===== src/rtl/ascon_core_arbiter_pkg.sv =====
// Shared definitions for the ascon_core arbiter slice.
//   arb_state_t   : arbiter FSM encoding (IDLE / BUSY)
//   NREQ_DEFAULT  : default number of requester channels
//   CCW_DEFAULT   : core data/key width in bits
package ascon_core_arbiter_pkg;

    localparam int NREQ_DEFAULT = 2;
    localparam int CCW_DEFAULT  = 32;

    typedef enum logic {
        IDLE = 1'b0,
        BUSY = 1'b1
    } arb_state_t;

endpackage


===== src/rtl/ascon_core_arbiter_rr_pick.sv =====
// Combinational round-robin picker.
//   req  : request vector
//   ptr  : index with the highest priority this round (must be < NREQ)
//   pick : one-hot of the first set request at or after ptr, wrapping
//   any  : at least one request is set
module ascon_core_arbiter_rr_pick #(
    parameter int NREQ = 2,
    parameter int PW   = (NREQ > 1) ? $clog2(NREQ) : 1
) (
    input  logic [NREQ-1:0] req,
    input  logic [PW-1:0]   ptr,
    output logic [NREQ-1:0] pick,
    output logic            any
);

    logic          found;
    logic [PW:0]   sum;
    logic [PW-1:0] idx;

    // Walk NREQ positions starting at ptr; one spare bit in sum keeps
    // ptr + k from overflowing before the modulo wrap.
    always_comb begin
        pick  = '0;
        found = 1'b0;
        sum   = '0;
        idx   = '0;
        for (int k = 0; k < NREQ; k++) begin
            sum = {1'b0, ptr} + (PW+1)'(k);
            if (sum >= (PW+1)'(NREQ)) begin
                sum = sum - (PW+1)'(NREQ);
            end
            idx = sum[PW-1:0];
            if (!found && req[idx]) begin
                pick[idx] = 1'b1;
                found     = 1'b1;
            end
        end
    end

    assign any = |req;

endmodule


===== src/rtl/ascon_core_arbiter.sv =====
// Transaction-level round-robin arbiter in front of a single ascon_core.
// A grant is taken in IDLE, held through the whole operation until c_done,
// and always followed by one IDLE cycle before the next grant.
//   clk, rst      : clock, asynchronous active-low reset (shared with core)
//   req / gnt     : per-requester request, registered one-hot grant
//   r_*           : requester-side copies of the core interface
//   c_*           : core-side interface (directions inverted w.r.t. core)
//   busy          : a grant is active
//   dbg_state     : current FSM state
// Handshakes: every valid/ready pair transfers on a cycle where both are 1;
// only the granted requester is ever connected, so a non-granted requester
// sees ready=0/valid=0 and its own valids simply stall.
module ascon_core_arbiter
    import ascon_core_arbiter_pkg::*;
#(
    parameter int NREQ = NREQ_DEFAULT,
    parameter int CCW  = CCW_DEFAULT
) (
    input  logic                          clk,
    input  logic                          rst,
    input  logic [NREQ-1:0]               req,
    output logic [NREQ-1:0]               gnt,
    input  logic [NREQ-1:0][CCW-1:0]      r_key,
    input  logic [NREQ-1:0]               r_key_valid,
    output logic [NREQ-1:0]               r_key_ready,
    input  logic [NREQ-1:0][CCW-1:0]      r_bdi,
    input  logic [NREQ-1:0][CCW/8-1:0]    r_bdi_valid,
    output logic [NREQ-1:0]               r_bdi_ready,
    input  logic [NREQ-1:0][3:0]          r_bdi_type,
    input  logic [NREQ-1:0]               r_bdi_eot,
    input  logic [NREQ-1:0]               r_bdi_eoi,
    input  logic [NREQ-1:0][3:0]          r_mode,
    output logic [NREQ-1:0][CCW-1:0]      r_bdo,
    output logic [NREQ-1:0]               r_bdo_valid,
    input  logic [NREQ-1:0]               r_bdo_ready,
    output logic [NREQ-1:0][3:0]          r_bdo_type,
    output logic [NREQ-1:0]               r_bdo_eot,
    input  logic [NREQ-1:0]               r_bdo_eoo,
    output logic [NREQ-1:0]               r_auth,
    output logic [NREQ-1:0]               r_auth_valid,
    output logic [NREQ-1:0]               r_done,
    output logic [CCW-1:0]                c_key,
    output logic                          c_key_valid,
    input  logic                          c_key_ready,
    output logic [CCW-1:0]                c_bdi,
    output logic [CCW/8-1:0]              c_bdi_valid,
    input  logic                          c_bdi_ready,
    output logic [3:0]                    c_bdi_type,
    output logic                          c_bdi_eot,
    output logic                          c_bdi_eoi,
    output logic [3:0]                    c_mode,
    input  logic [CCW-1:0]                c_bdo,
    input  logic                          c_bdo_valid,
    output logic                          c_bdo_ready,
    input  logic [3:0]                    c_bdo_type,
    input  logic                          c_bdo_eot,
    output logic                          c_bdo_eoo,
    input  logic                          c_auth,
    input  logic                          c_auth_valid,
    input  logic                          c_done,
    output logic                          busy,
    output arb_state_t                    dbg_state
);

    localparam int PW = (NREQ > 1) ? $clog2(NREQ) : 1;

    arb_state_t      state, state_next;
    logic [NREQ-1:0] gnt_q;
    logic [PW-1:0]   ptr_q, ptr_next;
    logic [3:0]      mode_q, pick_mode;
    logic [NREQ-1:0] pick;
    logic            any_req;
    logic [PW-1:0]   gidx;

    ascon_core_arbiter_rr_pick #(.NREQ(NREQ), .PW(PW)) u_rr_pick (
        .req  (req),
        .ptr  (ptr_q),
        .pick (pick),
        .any  (any_req)
    );

    // Mode of the requester about to be granted; captured once at grant.
    always_comb begin
        pick_mode = '0;
        for (int i = 0; i < NREQ; i++) begin
            if (pick[i]) pick_mode = r_mode[i];
        end
    end

    // Index of the current grant holder, used by every mux below.
    always_comb begin
        gidx = '0;
        for (int i = 0; i < NREQ; i++) begin
            if (gnt_q[i]) gidx = PW'(i);
        end
    end

    assign ptr_next = (gidx == PW'(NREQ-1)) ? '0 : gidx + PW'(1);

    // State, grant, pointer and latched mode registers.
    always_ff @(posedge clk or negedge rst) begin
        if (!rst) begin
            state  <= IDLE;
            gnt_q  <= '0;
            ptr_q  <= '0;
            mode_q <= '0;
        end else begin
            state <= state_next;
            if (state == IDLE && any_req) begin
                gnt_q  <= pick;
                mode_q <= pick_mode;
            end else if (state == BUSY && c_done) begin
                gnt_q <= '0;
                ptr_q <= ptr_next;
            end
        end
    end

    // Next state: c_done in IDLE is spurious and ignored; req changes in
    // BUSY are ignored because the core cannot be aborted.
    always_comb begin
        state_next = state;
        case (state)
            IDLE:    if (any_req) state_next = BUSY;
            BUSY:    if (c_done)  state_next = IDLE;
            default: state_next = IDLE;
        endcase
    end

    // Output muxes: everything is zero unless a grant is active.
    always_comb begin
        c_key        = '0;
        c_key_valid  = 1'b0;
        c_bdi        = '0;
        c_bdi_valid  = '0;
        c_bdi_type   = '0;
        c_bdi_eot    = 1'b0;
        c_bdi_eoi    = 1'b0;
        c_mode       = '0;
        c_bdo_ready  = 1'b0;
        c_bdo_eoo    = 1'b0;
        r_key_ready  = '0;
        r_bdi_ready  = '0;
        r_bdo        = '0;
        r_bdo_valid  = '0;
        r_bdo_type   = '0;
        r_bdo_eot    = '0;
        r_auth       = '0;
        r_auth_valid = '0;
        r_done       = '0;
        if (state == BUSY) begin
            c_key              = r_key[gidx];
            c_key_valid        = r_key_valid[gidx];
            c_bdi              = r_bdi[gidx];
            c_bdi_valid        = r_bdi_valid[gidx];
            c_bdi_type         = r_bdi_type[gidx];
            c_bdi_eot          = r_bdi_eot[gidx];
            c_bdi_eoi          = r_bdi_eoi[gidx];
            c_mode             = mode_q;
            c_bdo_ready        = r_bdo_ready[gidx];
            c_bdo_eoo          = r_bdo_eoo[gidx];
            r_key_ready[gidx]  = c_key_ready;
            r_bdi_ready[gidx]  = c_bdi_ready;
            r_bdo[gidx]        = c_bdo;
            r_bdo_valid[gidx]  = c_bdo_valid;
            r_bdo_type[gidx]   = c_bdo_type;
            r_bdo_eot[gidx]    = c_bdo_eot;
            r_auth[gidx]       = c_auth;
            r_auth_valid[gidx] = c_auth_valid;
            r_done[gidx]       = c_done;
        end
    end

    assign gnt       = gnt_q;
    assign busy      = (state == BUSY);
    assign dbg_state = state;

endmodule


===== config.mk =====
export PLATFORM = asap7
export DESIGN_NAME = ascon_core_arbiter
export DESIGN_NICKNAME = d
export VERILOG_FILES = /design/src/rtl/ascon_core_arbiter_pkg.sv /design/src/rtl/ascon_core_arbiter_rr_pick.sv /design/src/rtl/ascon_core_arbiter.sv
export SDC_FILE = /design/constraint.sdc
export NUM_CORES = 1
export LEC_CHECK = 0
export BUFFER_PORTS_ARGS = -buffer_cell BUFx2_ASAP7_75t_R
export CORE_AREA = 1 1 12 12.2
export CORNER = TC
export CTS_CLUSTER_DIAMETER = 30
export DETAILED_ROUTE_END_ITERATION = 10
export DIE_AREA = 0 0 13 13.2
export PLACE_DENSITY_LB_ADDON = 0.05
export SLEW_MARGIN = 5
export SYNTH_ARGS = -nofsm -noshare
export SYNTH_HDL_FRONTEND = slang
export SYNTH_SLANG_ARGS = --single-unit

===== constraint.sdc =====
# times in ps, capacitances in fF
create_clock -name clk -period 400 [get_ports clk]
set_input_delay 80 -clock clk [delete_from_list [all_inputs] [get_ports clk]]
set_output_delay 80 -clock clk [all_outputs]
set_load 0.5 [all_outputs]

Yosys cells after proc, flatten, opt, wreduce, memory -nomap -nowiden
Index checks and enable logic that the tools add are counted.

operators by class
  $add $sub $neg = 4
  magnitude comparators = 8
  multiplexer cells = 65
  bitwise operators = 12
  reductions and logical operators = 10

operators with widths
  kind                                                                   count
  32-bit two-way mux                                                     7
  64-bit AND                                                             1
  64-bit two-way mux                                                     1
  4-bit two-way mux                                                      10
  32-bit demux with 1-bit select                                         1
  1-bit two-way mux                                                      29
  2-bit two-way mux                                                      11
  2-bit AND                                                              7
  8-bit AND                                                              1
  8-bit two-way mux                                                      1
  1-bit logical AND                                                      6
  1-bit by 2-bit < comparator with 1-bit output, second input constant   3
  4-bit demux with 1-bit select                                          1
  1-bit demux with 1-bit select                                          3
  1-bit >= comparator, second input constant                             3
  1-bit by 1-bit adder with 2-bit output, second input constant          1
  1-bit by 2-bit >= comparator with 1-bit output, second input constant  1
  2-bit >= comparator, second input constant                             1
  1-bit NOT                                                              2
  2-bit OR                                                               1
  1-bit one-hot mux with 2 select lines                                  1
  2-bit AND reduction                                                    1
  2-bit nonzero test                                                     1
  2-bit OR reduction                                                     1
  other kinds (3)                                                        4

storage, ports and cells
  register bits = 8
  bits of input ports = 209
  output and inout port bits = 171
  logic and storage cells = 103

Longest topological paths before layout
Gate-level depths: netlist of the first run.

  depth after elaboration = 11
  depth in mapped cells = 5
  mapped depth without buffers = 3

Modules after synthesis
Synthesis of the first run repeated with hierarchy kept, for this count alone.

second synthesis, totals
  cells, all modules = 409
  area, all modules = 39.614 um^2

by module, submodules not included
  module                      times used  cells an instance  area an instance (um^2)  seq. area each (um^2)
  ascon_core_arbiter          1           405                39.220                   3.033
  ascon_core_arbiter_rr_pick  1           4                  0.394                    0.000

Least setup slack after synthesis of the first run
Ideal clock, no wire load.

  path kind = reg2out
  start point = register gnt_q[1], in the netlist gnt[1]
  end point = output port c_bdi[19]
  data arrival time = 185.7 ps
  required time = 320.0 ps
  slack = 134.3 ps
  stages on the path, launching flop included = 6
  path buffers = 2
  cell sequence = DFFASRHQNx1 BUFx6f BUFx4f AND2x2 AO21x1 AND2x2

between the ends
  cells in the longest elaborated chain, start to end = 4

ends and longest elaborated chain
  what                                                    line                       RTL
  start: declaration                                      ascon_core_arbiter.sv:68   logic [NREQ-1:0] gnt_q;
  start signal: assignment                                ascon_core_arbiter.sv:110  gnt_q <= pick;
  1-bit two-way mux                                       ascon_core_arbiter.sv:94   if (gnt_q[i]) gidx = PW'(i);
  32-bit two-way mux (implied by the code) (2 in series)  ascon_core_arbiter.sv:154  c_bdi = r_bdi[gidx];
  32-bit two-way mux                                      ascon_core_arbiter.sv:151  if (state == BUSY) begin
  end: declaration                                        ascon_core_arbiter.sv:45   output logic [CCW-1:0] c_bdi,

Every way passes these cells. The select of a mux whose other input is x is not followed.

Worst setup path after layout of the first run
  start point = register gnt_q[1], in the netlist gnt[1]
  end point = output port c_key[26]

between the ends
  cells in the longest elaborated chain, start to end = 4

ends and longest elaborated chain
  what                                                    line                       RTL
  1-bit two-way mux                                       ascon_core_arbiter.sv:94
  32-bit two-way mux (implied by the code) (2 in series)  ascon_core_arbiter.sv:152  c_key = r_key[gidx];
  32-bit two-way mux                                      ascon_core_arbiter.sv:151
  end: declaration                                        ascon_core_arbiter.sv:42   output logic [CCW-1:0] c_key,

Every way passes these cells. The select of a mux whose other input is x is not followed.

==> flow_summary_export.csv, run 1 <==
group,metric,value,unit
outcome,outcome,"finished, final reports clean",
power,p_int,0.233,mW
routing,route.m3.wl,672,µm
floorplanning,fp.dieW,13,µm
synth,yosys_warnings,1,
synth,ys_ff_latch,8,
routing,vias,4961,
global_routing,grtUsageTotal,11.4,%
timing,post-route-min-period,377,ps
synth,synth_top_cells_by_count,"AND2x2 (197), AO21x1 (77), AND3x1 (44)",
setup_path,path_class,"reg2out",
global_routing,grt_pass1_wl,2.54,mm
timing,finClkSkew,0.487,ps
timing,tightest_slew,132,ps
place,dpl_cell_area,64.8,µm²
flow_run,maxCapViolations,0,
timing,drv_slew,0,
routing,detail-route-antenna-nets,0,
timing,fin_crit_sh,94.3,%
clock_network,cts.path.max_buffers,2,
clock_network,hold_buffers,0,
clock_network,cts-root-buf,"BUFx4",
routing,drtIter0Drc,106,
power,p_comb_share,85.4,%
synth,yosys_most_used_dff,"DFFASRHQNx1",
finish,fin_cells,836,
setup_path,slowest_stage,"DFFASRHQNx1",
routing,wl_m4,308,µm
synth,synthCells,397,
timing,slew_headroom,58.7,%
clock_network,clock_latency,45,ps
synth,yosys-top-cells-area,"AND2x2 (46%), AO21x1 (18%), AND3x1 (10%), DFFASRHQNx1 (8.1%), BUFx2 (4.9%)",
setup_path,max_stage_delay,62,ps
floorplanning,io_pins,380,
clock_network,htreeDepth,1,
place,dp_hpwl,1.47,mm
setup_path,arrival,297,ps
clock_network,cts_tree,"built",
timing,fmax,2650,MHz
synth,avgSynthCellArea,0.0938,µm²
power,p_total,0.364,mW
setup_path,critPathMaxFanout,60,
floorplanning,die-height,13.2,µm
routing,drt_first_pass_iters,2,
setup_path,r2r_slack,163,ps
synth,synthArstFlopShare,100,%
place,io_buffers,379,
setup_path,end_kind,"primary output",
setup_path,setup.worst_path.start_class,"flip-flop",
finish,fin_area,65.3,µm²
finish,filler_cell_count,728,
setup_path,reg2reg_depth,4,
power,p_switching,0.131,mW
clock_network,cts_sinks,8,
power,vdd_drop_max,0.00282,V
finish,fin_util,53.8,%
place,gp_congestion,0.606,
power,power_density,5580,nW/µm²
setup_path,crit_required,320,ps
synth,synth_area,37.3,µm²
setup_path,reg2reg_from,"gnt[1]",
global_routing,overflow,0,
global_routing,grt_pass1_vias,4855,
power,clockPowerShare,5.8,%
synth,synth_compound_area_share,21.6,%
synth,synth_comb_area_leader,"simple AND/OR/NAND/NOR gates",
place,dp_cells,831,
synth,synthDistinctLibCells,22,
floorplanning,rows,41,
routing,drt-wirelength-per-cell,2.05,µm
floorplanning,core-area,121,µm²
timing,tns,0,ps
timing,grt_setup_unrepaired,"no",
clock_network,clk_pin_slew,13,ps
routing,routed_via_density,5.93,
routing,routed_wl,1.71,mm
synth,synthAdderAreaFrac,0,%
power,swShare,36.0,%
synth,synth_xor_area_share,0,%
finish,antenna_cells,0,
routing,route.detailed.drc,0,
global_routing,grt_max_degree,78,
min_path,hp-class,"in2async",
power,sequentialPowerShare,8.8,%
floorplanning,die_area,172,µm²
synth,ys_seq_area_share,8.14,%
finish,drive_gt1_share,78.9,%
timing,finalSetupViolations,0,
synth,synth_top_cell_by_area,"AND2x2",
synth,synth_most_common_cell,"AND2x2",
setup_path,cp_cell_sequence,"BUFx6f, INVx2, BUFx3, AO21x1, AND2x2, BUFx2",
timing,hold_viol,0,
synth,yosys.area_share.simple,59.7,%
synth,synth_top_area_share,46.3,%
setup_path,rr_endpoint,"gnt[1]",
finish,fin_nets,965,
routing,wl_m2,530,µm
floorplanning,initial_utilization,30.7,%
power,leakagePower,60.6,nW
finish,syn_to_final_growth,75.3,%
clock_network,cts_buffers,3,
metrics by stage:
stage | hold WS, ps | setup WS, ps
2_1_floorplan | 58.8 | 134
3_3_place_gp | 64.1 | 71.7
3_5_place_dp | 65.2 | 69.8
4_1_cts | 31.0 | 18.8
5_1_grt | 31.1 | 4.67
6_report | 30.9 | 22.7
power by group through the flow:
stage	sequential (mW)	clock (mW)	combinational, mW
4_1_cts	0.0332	0.0216	0.312
3_3_place_gp	0.0336	0	0.311
5_1_grt	0.0324	0.0225	0.329
2_1_floorplan	0.0324	0	0.200
3_5_place_dp	0.0337	0	0.312
6_report	0.0320	0.0211	0.311
cells in the final DEF (no fill, tap or decap):
cell type and count:
NOR2x1 8, OA211x2 1, BUFx2 379, AO221x1 3, OR3x1 1, AND4x1 1
BUFx4 3, AND2x2 197, AND3x2 1, AOI221x1 2, INVx2 2, AO21x1 77
OA21x2 1, INVx1 4, TIEHIx1 8, BUFx3 7, AOI21x1 1, AND3x1 44
INVx3 1, AO33x2 1, DFFASRHQNx1 8, NAND2x1 2, BUFx6f 2
what timing repair did:
action | CTS | global route
setup buffers | 0 | 2
endpoints found under the setup margin | 0 | 2
gates resized for setup | 0 | 0
registers in the layout, summed over array words and instances, names as in the netlist:
register,flops
busy,1
mode_q,4
gnt,2
ptr_q,1
per-layer routing:
layer  global-route usage, %  vias to the layer above  share of wire (%)
M1                         -                     1996                  -
M2                      22.1                     2251                 31
M3                      19.8                      488                 39
M4                      7.88                      222                 18
M5                      6.98                        4                 12
M6                     0.187                        0               0.12
M7                         0                        -                  0
final cells by class:
type / count / area (µm²) / area share, %
tie: 8 / 0.350 / 0.536
sequential: 8 / 3.03 / 4.64
timing repair buffer: 388 / 28.5 / 43.7
inverter: 7 / 0.365 / 0.558
tap: 82 / 2.39 / 3.66
multi-input combinational: 340 / 30.3 / 46.4
clock buffer: 3 / 0.306 / 0.469
worst max path at each step:
stage          startpoint        end  slack (ps)  cells after the start
2_1_floorplan      gnt[1]  c_bdi[19]         134                      5
3_3_place_gp       gnt[1]  c_key[26]          72                      6
3_5_place_dp       gnt[1]  c_key[26]          70                      6
4_1_cts            gnt[1]  c_key[26]          19                      6
5_1_grt            gnt[1]  c_key[26]           5                      6
6_report           gnt[1]  c_key[26]          23                      6
worst max-delay path: cells and delay by family, from the launching register on:
| family | cells | cell delay, ps |
|---|---|---|
| buf+inv | 4 | 113 |
| flops | 1 | 62 |
| compound gates | 1 | 40 |
| simple gates | 1 | 20 |
cells by family (layout without fill, tap and decap cells):
logic type	Yosys count	count (layout)
and+or+nand+nor	254	254
buffers and inverters	48	398
AOI/OAI and AO/OA	86	86
other	1	8
DFF	8	8
(Power assumes the default switching activity.)
==> inputs of run 2 (changes only) <==
--- a/config.mk
+++ b/config.mk
@@ -8,6 +8,7 @@
 export BUFFER_PORTS_ARGS = -buffer_cell BUFx2_ASAP7_75t_R
 export CORE_AREA = 1 1 12 12.2
 export CORNER = TC
+export CTS_BUF_LIST = BUFx2_ASAP7_75t_R
 export CTS_CLUSTER_DIAMETER = 30
 export DETAILED_ROUTE_END_ITERATION = 10
 export DIE_AREA = 0 0 13 13.2
==> constraint.sdc (replaced) <==
# times in ps, capacitances in fF
create_clock -name clk -period 400 [get_ports clk]
set_input_delay 20 -clock clk [delete_from_list [all_inputs] [get_ports clk]]
set_output_delay 20 -clock clk [all_outputs]
set_load 0.5 [all_outputs]
==> flow_summary_export.csv, run 2 (synthesis results as in run 1) <==
group,metric,value,unit
outcome,outcome,"finished, final reports clean",
timing,slew_headroom,62.2,%
finish,drive_gt1_share,78.9,%
finish,syn_to_final_growth,75.3,%
global_routing,grt_pass1_wl,2.50,mm
setup_path,setup.worst_path.start_class,"flip-flop",
timing,worst_slack,84.5,ps
setup_path,path_class,"reg2out",
finish,filler_cell_count,721,
finish,layout_commonest_cell,"BUFx2",
timing,fin_crit_sh,78.9,%
floorplanning,rows,41,
power,leakagePower,60.6,nW
global_routing,grt_pass1_vias,4826,
place,dp_hpwl,1.47,mm
setup_path,critPathMaxFanout,68,
timing,hold_viol,0,
power,p_total,0.359,mW
flow_run,maxCapViolations,0,
timing,whs,5.47,ps
finish,largest_reg_flops,4,
setup_path,crit_required,380,ps
clock_network,cts.path.max_buffers,2,
power,p_int,0.227,mW
clock_network,cts_sinks,8,
global_routing,overflow,0,
power,p_switching,0.131,mW
routing,detail-route-antenna-nets,0,
floorplanning,die_area,172,µm²
global_routing,grt_max_degree,69,
floorplanning,core-area,121,µm²
routing,routed_wl,1.71,mm
clock_network,htreeDepth,1,
finish,fin_area,65.3,µm²
timing,grt_setup_unrepaired,"no",
timing,post-route-min-period,316,ps
finish,antenna_cells,0,
timing,finClkSkew,1.85,ps
routing,drt_first_pass_iters,3,
finish,fin_cells,837,
clock_network,cts_tree,"built",
power,p_comb_share,86.7,%
routing,routed_via_density,6.01,
power,power_density,5500,nW/µm²
routing,drtIter0Drc,104,
timing,drv_slew,0,
finish,fin_util,53.8,%
clock_network,clock_latency,37,ps
finish,fin_nets,966,
routing,vias,5034,
floorplanning,fp.dieW,13,µm
setup_path,arrival,296,ps
timing,finalSetupViolations,0,
place,dp_slack,118,ps
finish,final_cell_mix,"BUFx2 (384), AND2x2 (197), AO21x1 (77), AND3x1 (44)",
routing,route.detailed.drc,0,
timing,tightest_slew,121,ps
finish,largest-register,"mode_q",
power,vdd_drop_max,0.00246,V
power,sequentialPowerShare,9.0,%
min_path,hp-class,"in2reg",
clock_network,clk_pin_slew,15,ps
power,clockPowerShare,4.3,%
clock_network,ctsResizeCount,0,
routing,drt-wirelength-per-cell,2.04,µm
clock_network,cts-root-buf,"BUFx2",
floorplanning,initial_utilization,30.7,%
floorplanning,io_pins,380,
place,dp_cells,832,
place,gp_congestion,0.597,
timing,tns,0,ps
global_routing,grtUsageTotal,11.2,%
setup_path,end_kind,"primary output",
timing,fmax,3170,MHz
place,dpl_cell_area,65.0,µm²
floorplanning,die-height,13.2,µm
power,swShare,36.6,%
place,io_buffers,379,
clock_network,cts_buffers,3,
[run 2: metal layers]
metal  wire length, µm  vias to the layer above  share of wire, %  GRT usage, %
M1                   -                     1998                 -             -
M2                 522                     2319                31          21.4
M3                 677                      487                40          19.7
M4                 309                      216                18          7.97
M5                 196                        8                11          6.74
M6                   3                        6              0.18         0.261
M7                   0                        -                 0             0
[run 2: worst paths after layout]
check | from | end | slack, ps | cells after the start
setup / recovery | gnt[1] | c_key_valid | 84 | 6
setup reg to reg | gnt[1] | gnt[1] | 154 | 4
hold / removal | c_done | gnt[0] | 5 | 2
min in group asynchronous | rst | mode_q[2] | 10 | 3
max in group asynchronous | rst | gnt[0] | 376 | 3
hold reg to reg | ptr_q | ptr_q | 65 | 1
[run 2: area by class of cell]
| class | count | area, µm² | area share, % |
|---|---|---|---|
| Tie cell | 8 | 0.350 | 0.536 |
| Inverter | 7 | 0.365 | 0.558 |
| Clock buffer | 3 | 0.219 | 0.335 |
| Multi-Input combinational cell | 340 | 30.3 | 46.4 |
| Sequential cell | 8 | 3.03 | 4.64 |
| Timing Repair Buffer | 389 | 28.6 | 43.9 |
| Tap cell | 82 | 2.39 | 3.66 |
[run 2: timing repair]
action                                 in CTS  in global routing
hold buffers                                2                  0
endpoints found under the hold margin       8                  0
setup buffers                               0                  0
[run 2: critical path: stages, from the launching register on]
cell	delay [ps]
DFFASRHQNx1	69
BUFx6f	39
INVx2	16
BUFx3	47
AO21x1	37
AND2x2	19
BUFx2	20
[run 2: power groups by stage]
stage                     clock network [mW]  registers [mW]  logic [mW]
final                                 0.0155          0.0323       0.311
after global routing                  0.0169          0.0326       0.327
after CTS                             0.0159          0.0322       0.314
after detailed placement                   0          0.0326       0.313
after global placement                     0          0.0326       0.312
after floorplan                            0          0.0324       0.200
==> inputs of run 3 (changes only) <==
--- a/config.mk
+++ b/config.mk
@@ -6,12 +6,13 @@
 export NUM_CORES = 1
 export LEC_CHECK = 0
 export BUFFER_PORTS_ARGS = -buffer_cell BUFx2_ASAP7_75t_R
-export CORE_AREA = 1 1 12 12.2
+export CORE_ASPECT_RATIO = 1.4
+export CORE_MARGIN = 1
+export CORE_UTILIZATION = 32
 export CORNER = TC
 export CTS_BUF_LIST = BUFx2_ASAP7_75t_R
 export CTS_CLUSTER_DIAMETER = 30
 export DETAILED_ROUTE_END_ITERATION = 10
-export DIE_AREA = 0 0 13 13.2
 export PLACE_DENSITY_LB_ADDON = 0.05
 export SLEW_MARGIN = 5
 export SYNTH_ARGS = -nofsm -noshare
==> constraint.sdc (replaced) <==
# times in ps, capacitances in fF
create_clock -name clk -period 290 [get_ports clk]
set_input_delay 14.5 -clock clk [delete_from_list [all_inputs] [get_ports clk]]
set_output_delay 14.5 -clock clk [all_outputs]
set_load 0.5 [all_outputs]
==> flow_summary_export.csv, run 3 (synthesis results as in run 1) <==
group,metric,value,unit
outcome,outcome,"finished, final reports clean",
timing,fmax,3470,MHz
routing,drtIter0Drc,102,
clock_network,clock_latency,37,ps
finish,drive_gt1_share,79.1,%
setup_path,arrival,274,ps
place,dp_hpwl,1.52,mm
floorplanning,initial_utilization,33.1,%
routing,drt-wirelength-per-cell,2.08,µm
min_path,hp-class,"in2reg",
floorplanning,die_area,164,µm²
timing,hold_viol,0,
setup_path,cp_cell_sequence,"BUFx3, NOR2x1, BUFx4, AND2x2, BUFx2",
power,p_total,0.506,mW
finish,multi_input_area,30.4,µm²
place,dpl_cell_area,65.4,µm²
finish,antenna_cells,0,
clock_network,cts_sinks,8,
timing,whs,2.35,ps
setup_path,crit_required,276,ps
power,power_density,7610,nW/µm²
setup_path,setup.worst_path.start_class,"flip-flop",
floorplanning,io_pins,380,
setup_path,end_kind,"primary output",
global_routing,grt_max_degree,102,
clock_network,cts-root-buf,"BUFx2",
floorplanning,core-area,113,µm²
timing,drv_slew,0,
finish,layout_commonest_cell,"BUFx2",
clock_network,cts_tree,"built",
global_routing,grtUsageTotal,12.2,%
power,vdd_drop_max,0.00210,V
timing,post-route-min-period,288,ps
floorplanning,fp.dieW,11.1,µm
finish,syn_to_final_growth,78.6,%
setup_path,critPathTopFamily,"buffers and inverters",
finish,filler_cell_count,714,
timing,fin_crit_sh,99.4,%
finish,fin_nets,971,
clock_network,clk_pin_slew,16,ps
place,io_buffers,379,
floorplanning,die-height,14.8,µm
finish,largest_reg_flops,4,
finish,largest-register,"mode_q",
finish,final_cell_mix,"BUFx2 (385), AND2x2 (196), AO21x1 (77), AND3x1 (44)",
clock_network,htreeDepth,1,
setup_path,slowest_stage,"DFFASRHQNx1",
finish,fin_area,66.5,µm²
setup_path,max_stage_delay,63,ps
routing,routed_via_density,5.96,
clock_network,cts.path.max_buffers,2,
finish,register_area,3.03,µm²
routing,vias,5078,
flow_run,maxCapViolations,0,
timing,slew_headroom,70.5,%
routing,route.detailed.drc,0,
clock_network,cts_buffers,3,
timing,tightest_slew,94.2,ps
routing,routed_wl,1.77,mm
global_routing,grt_pass1_wl,2.56,mm
routing,detail-route-antenna-nets,0,
routing,drt_first_pass_iters,4,
timing,finClkSkew,1.72,ps
floorplanning,rows,46,
place,gp_congestion,0.622,
timing,grt_setup_unrepaired,"yes",
power,leakagePower,62.1,nW
setup_path,critPathMaxFanout,42,
global_routing,overflow,0,
setup_path,crit_buf_inv,3,
timing,finalSetupViolations,0,
setup_path,path_class,"reg2out",
global_routing,grt_pass1_vias,4951,
-- run 3: cell types whose count changed in the layout (fill, tap and decap cells not counted), sizes merged --
cell,before,now
BUF,392,397
-- run 3: repair_timing --
action	CTS	global route
hold endpoints to repair	10	2
hold buffers	4	2
resized for setup	2	12
setup buffers	0	0
setup endpoints to repair	60	120
pin swaps	0	3
-- run 3: area by class of cell --
class / instances / share of cell area, %
clock buffers: 3 / 0.329
inverters: 7 / 0.614
multi-input cells: 340 / 45.6
flip-flops and latches: 8 / 4.56
well taps: 92 / 4.03
tie cells: 8 / 0.526
repair buffers: 394 / 44.3
-- run 3: final timing paths --
path                       slack [ps]  cells after the start             end      start
max                                 2                      5  r_bdi_ready[1]     gnt[1]
min                                 2                      2       mode_q[2]  r_mode[2]
max reg2reg                        62                      4          gnt[1]       busy
min reg2reg                        64                      1           ptr_q      ptr_q
max in group asynchronous         271                      3           ptr_q        rst
min in group asynchronous           4                      3       mode_q[0]        rst
-- run 3: routing by layer --
layer  GRT usage, %  wire [µm]  up-vias
M6                0          0        2
M2             21.2        496     2358
M3             22.2        711      508
M4             10.5        365      200
M5             6.70        200        2
M1                -          -     2008
M7                0          0        -
-- run 3: report_power, final --
| group | switching (mW) | internal [mW] | leakage, nW |
|---|---|---|---|
| combinational | 0.167 | 0.274 | 60.4 |
| sequential | 0.00675 | 0.0377 | 1.41 |
| clock | 0.0110 | 0.0106 | 0.205 |
-- run 3: stage by stage --
| stage | setup slack (ps) | utilization (%) | cells | TNS [ps] |
|---|---|---|---|---|
| after CTS | -1.55 | 58.6 | 850 | -4.63 |
| final | 1.81 | 59.0 | 852 | 0 |
| after floorplan | 89.8 | - | 404 | 0 |
| after detailed placement | 36.5 | 58.1 | 843 | 0 |
| after global routing | -10.0 | 59.0 | 852 | -546 |
| after global placement | 38.1 | 58.1 | 843 | 0 |
